$ cat src/rtl/pe_recip_pkg.sv
// rtl/pe_recip_pkg.sv - shared constants and types for the PE reciprocal table and its index search
package pe_recip_pkg;

  localparam int IDX_W  = 8;
  localparam int VAL_W  = 16;
  localparam int IDX_LO = 3;
  localparam int IDX_HI = 255;

  typedef enum logic [1:0] {
    IDLE   = 2'd0,
    SEARCH = 2'd1,
    CHECK  = 2'd2,
    DONE   = 2'd3
  } search_state_e;

  typedef struct packed {
    logic [IDX_W-1:0] index;
    logic             exact;
    logic             miss;
  } recip_result_t;

endpackage

$ cat src/rtl/recip_index_search.sv
// rtl/recip_index_search.sv - finds the smallest table index whose reciprocal entry is <= key
// Binary search over the strictly decreasing region of the PE reciprocal table, one probe per cycle.
module recip_index_search #(
  parameter int IDX_W  = pe_recip_pkg::IDX_W,
  parameter int VAL_W  = pe_recip_pkg::VAL_W,
  parameter int IDX_LO = pe_recip_pkg::IDX_LO,
  parameter int IDX_HI = pe_recip_pkg::IDX_HI
) (
  input  logic             clk,
  input  logic             rst_n,
  input  logic             in_valid,
  output logic             in_ready,
  input  logic [VAL_W-1:0] in_key,
  output logic             out_valid,
  input  logic             out_ready,
  output logic [IDX_W-1:0] out_index,
  output logic             out_exact,
  output logic             out_miss,
  output logic             tab_enable,
  output logic [IDX_W-1:0] tab_index,
  input  logic [VAL_W-1:0] tab_value
);

  import pe_recip_pkg::*;

  search_state_e    state;
  logic [VAL_W-1:0] key;
  logic [IDX_W-1:0] lo;
  logic [IDX_W-1:0] hi;
  logic [IDX_W:0]   mid_sum;
  logic [IDX_W-1:0] mid;
  recip_result_t    res;

  // Midpoint taken from a one-bit-wider sum so lo+hi never wraps.
  assign mid_sum = {1'b0, lo} + {1'b0, hi};
  assign mid     = mid_sum[IDX_W:1];

  assign out_index = res.index;
  assign out_exact = res.exact;
  assign out_miss  = res.miss;

  always_comb begin
    tab_enable = 1'b0;
    tab_index  = '0;
    case (state)
      SEARCH: begin
        if (lo != hi) begin
          tab_enable = 1'b1;
          tab_index  = mid;
        end
      end
      CHECK: begin
        tab_enable = 1'b1;
        tab_index  = lo;
      end
      default: ;
    endcase
  end

  always_ff @(posedge clk or negedge rst_n) begin
    if (!rst_n) begin
      state     <= IDLE;
      key       <= '0;
      lo        <= '0;
      hi        <= '0;
      res       <= '0;
      in_ready  <= 1'b1;
      out_valid <= 1'b0;
    end else begin
      case (state)
        IDLE: begin
          if (in_valid) begin
            key      <= in_key;
            lo       <= IDX_W'(IDX_LO);
            hi       <= IDX_W'(IDX_HI);
            in_ready <= 1'b0;
            state    <= SEARCH;
          end
        end
        SEARCH: begin
          if (lo == hi) begin
            state <= CHECK;
          end else if (tab_value <= key) begin
            hi <= mid;
          end else begin
            lo <= mid + IDX_W'(1);
          end
        end
        CHECK: begin
          // The final probe tells apart an exact hit, a plain hit and a key below the whole range.
          res.index <= lo;
          res.exact <= (tab_value == key);
          res.miss  <= (tab_value > key);
          out_valid <= 1'b1;
          state     <= DONE;
        end
        DONE: begin
          if (out_ready) begin
            out_valid <= 1'b0;
            in_ready  <= 1'b1;
            state     <= IDLE;
          end
        end
        default: state <= IDLE;
      endcase
    end
  end

endmodule

$ cat config.mk
export PLATFORM = asap7
export DESIGN_NAME = recip_index_search
export DESIGN_NICKNAME = d
export VERILOG_FILES = /design/src/rtl/pe_recip_pkg.sv /design/src/rtl/recip_index_search.sv
export SDC_FILE = /design/constraint.sdc
export NUM_CORES = 1
export LEC_CHECK = 0
export ABC_AREA = 1
export BUFFER_PORTS_ARGS = -buffer_cell BUFx3_ASAP7_75t_R
export CAP_MARGIN = 40
export CORE_UTILIZATION = 52
export CORNER = BC
export CTS_CLUSTER_DIAMETER = 8
export DETAILED_ROUTE_END_ITERATION = 10
export PLACE_DENSITY = 0.81
export SYNTH_ARGS = -nofsm -noshare
export SYNTH_HDL_FRONTEND = slang
export SYNTH_SLANG_ARGS = --single-unit
$ cat constraint.sdc
# times in ps, capacitances in fF
create_clock -name clk -period 260 [get_ports clk]
set_clock_uncertainty 10 [all_clocks]
set_input_delay 26 -clock clk [delete_from_list [all_inputs] [get_ports clk]]
set_output_delay 26 -clock clk [all_outputs]
set_load 1 [all_outputs]
==> key figures <==
Setup path
  • Class of the most critical setup path: flip-flop to output port
  • Highest net fanout along the worst path: 4
  • Kind of start point of the critical path: flip-flop
  • Required time worst endpoint: 224 ps
  • Setup slack, reg-to-reg: -8 ps
  • Arrival time reported for the critical path endpoint: 243 ps
  • Worst Setup End Kind: output port

Drt
  • Remaining DRCs: 0
  • Initial DRC Count: 25
  • Router iterations before antenna repair: 4
  • DR vias: 3925
  • Remaining antenna violation count: 0
  • Post-detailed-routing wire length: 1050 um
  • Number of vias per cell after detailed routing: 6.22
  • Average wire per standard cell: 1.67 um

Synth
  • Adder-Cell Fraction of Synth Area: 1.77%
  • Cell types with the largest area share after synthesis: DFFASRHQNx1 36%, NOR2x1 7.5%, NAND2x1 7.4%
  • Area fraction of the dominant cell type after synthesis: 35.8%
  • Fraction of synthesized cell area in xor and xnor cells: 6.61%
  • Area fraction in compound gates after synthesis: 21.3%
  • Count of yosys warnings during synthesis: 1
  • Post-synth top area cell: DFFASRHQNx1
  • Yosys reg bits: 46
  • Unique masters post-synth: 34
  • Part of the Yosys area used for sequential elements: 35.8%
  • Basic-gate share of the synthesized area counting and, or, nand and nor cells: 27.6%
  • Dominant combinational cell family by area after synthesis: simple AND/OR/NAND/NOR gates
  • Cell Area, Synth: 48.7 sq um
  • Mean cell area of the mapped netlist: 0.131 sq um
  • Number of standard cells after synthesis: 371

Global route
  • Largest net degree at the start of global routing: 34
  • Global-route wire length before repair: 1660 um
  • Final global-route overflow total: 0
  • Number of global-route vias before repair: 3640
  • GRT Overall Usage: 9.24%

Timing
  • Unrepaired setup endpoints after global routing: yes
  • Final setup violating endpoints: 24
  • Top achievable clock speed: 3590 MHz
  • Final worst path period need: 279 ps
  • Fin worst setup slack: -18.7 ps
  • Worst-Margin Slew: 78.5 ps
  • Slew headroom: 75.5%
  • Pins Over Slew Limit: 0
  • Final number of hold-violating endpoints: 0
  • Final period utilization: 107%

Run status
  • Outcome: finished, violations left
  • Violated checks: setup timing

Die
  • DIE WIDTH: 11.7 um
  • Die footprint: 136 sq um
  • Top-level I/O count: 57
  • Number of rows in the core area: 35
  • Die span in y: 11.7 um
  • Area of the core region: 90.8 sq um
  • Initial core utilization: 53.6%

Clock network
  • Clock root buffer: BUFx2
  • TritonCTS Buffers: 5
  • H-tree levels: 2
  • Clock tree from TritonCTS: done
  • Clock latency on the worst-skew pair: 43 ps
  • Sinks on Clock Net: 46
  • Clk pin slew, worst setup/hold paths: 35 ps
  • Maximum count of clock buffers along a single path: 2

Cells and area
  • Area occupied by multi-input gates: 28.6 sq um
  • Count of fill cells added during filler insertion: 442
  • Area growth, synth to finish: 36.2%
  • FF+latch area: 17.4 sq um
  • Fraction of layout instances using a drive strength above 1: 43.0%
  • Most frequent standard cell in the layout excluding fill and tap cells: BUFx3
  • Commonest cells after routing, fill and taps aside: 98 x BUFx3, 47 x INVx1, 46 x DFFASRHQNx1, 46 x TIEHIx1, 43 x BUFx2
  • Net count reported at finish: 597
  • Layout Cells excl Fill: 631
  • Number of diodes: 0

Place
  • GP Congestion: 0.528
  • Number of port buffers: 56
  • Half-perimeter wire length after placement: 733 um
  • Post-placement cell count: 554

Job
  • Max-cap check violation count: 0

Hold path
  • Path category of the worst min-delay check: primary input to flip-flop
kinds of logic (layout without fill, tap and decap cells):
family | count (synthesis) | after routing
compound gates | 98 | 98
xor+xnor | 20 | 20
fa+ha+maj | 6 | 6
buf+inv | 65 | 210
flops | 46 | 46
other cells | 1 | 46
simple gates | 135 | 135
path summary, 6_finish.rpt:
path / endpoint / startpoint / cells after the start
worst min register to register: in_ready / in_ready / 1
worst max register to register: hi[4] / hi[2] / 11
min in group asynchronous: out_index[3] / rst_n / 4
worst max-delay path: tab_index[6] / lo[3] / 10
worst min-delay path: key[5] / in_key[5] / 4
max in group asynchronous: out_index[6] / rst_n / 5
through the flow:
step                      instance area (sq um)  setup TNS [ps]  hold slack (ps)  utilization, %  setup WS [ps]
final                                      66.3            -186             5.34            73.0          -18.7
after global routing                       66.3            -377             3.32            73.0          -29.0
after CTS                                  63.5            -113          0.00259            70.0          -15.2
after detailed placement                   58.7               0             28.2            64.6           4.94
after global placement                     58.7               0             27.6            64.6           8.36
after floorplan                            50.7               0            -9.79               -           3.77
state kept, by name, indices dropped and copies added (netlist names):
name,count
out_valid,1
lo,8
hi,8
state,2
in_ready,1
key,16
out_index,8
out_miss,1
out_exact,1
final cells by class:
type	instances	share of cell area (%)
multi-input cells	259	43.2
flip-flops and latches	46	26.3
repair buffers	146	19.3
inverters	56	3.96
well taps	70	3.08
tie cells	46	3.03
clock buffers	6	0.901
clock inverters	2	0.286
critical path: stages, from the launching register on:
cell,delay [ps]
DFFASRHQNx1,57
NOR2x1,19
BUFx3,20
AOI21x1,11
NAND2x1,11
INVx1,12
OAI21x1,11
AOI21x1,13
NOR2x1,12
AO21x1,19
BUFx3,13
repair_timing:
item / in CTS / in global routing
cloned: 0 / 2
endpoints found under the hold margin: 64 / 2
setup buffers: 12 / 18
hold buffers: 37 / 1
setup endpoints to repair: 12 / 23
pin swaps: 14 / 24
gates resized for setup: 8 / 21
routing by layer:
metal / global-route usage [%] / vias up / wire length (um)
M7: 0 / - / 0
M6: 0 / 0 / 0
M5: 2.14 / 0 / 29
M4: 1.95 / 35 / 97
M3: 20.1 / 243 / 568
M2: 20.4 / 2139 / 358
M1: - / 1508 / -
cells in the mapped netlist, drive strengths merged:
cell type / number
OAI22: 3
NOR2: 49
DFFASRHQN: 46
AND2: 13
AOI21: 17
FA: 1
AO21: 40
OAI21: 20
MAJ: 5
INV: 56
XOR2: 13
OR4: 2
AOI22: 3
OR3: 1
AO22: 3
OR2: 6
AOI211: 1
OA21: 11
NAND2: 45
NOR3: 4
BUF: 9
NAND3: 3
TIEHI: 1
XNOR2: 7
AND3: 12
Power is not shown: default switching activity piles up to over one toggle a cycle in this logic, so the estimate is an artifact.
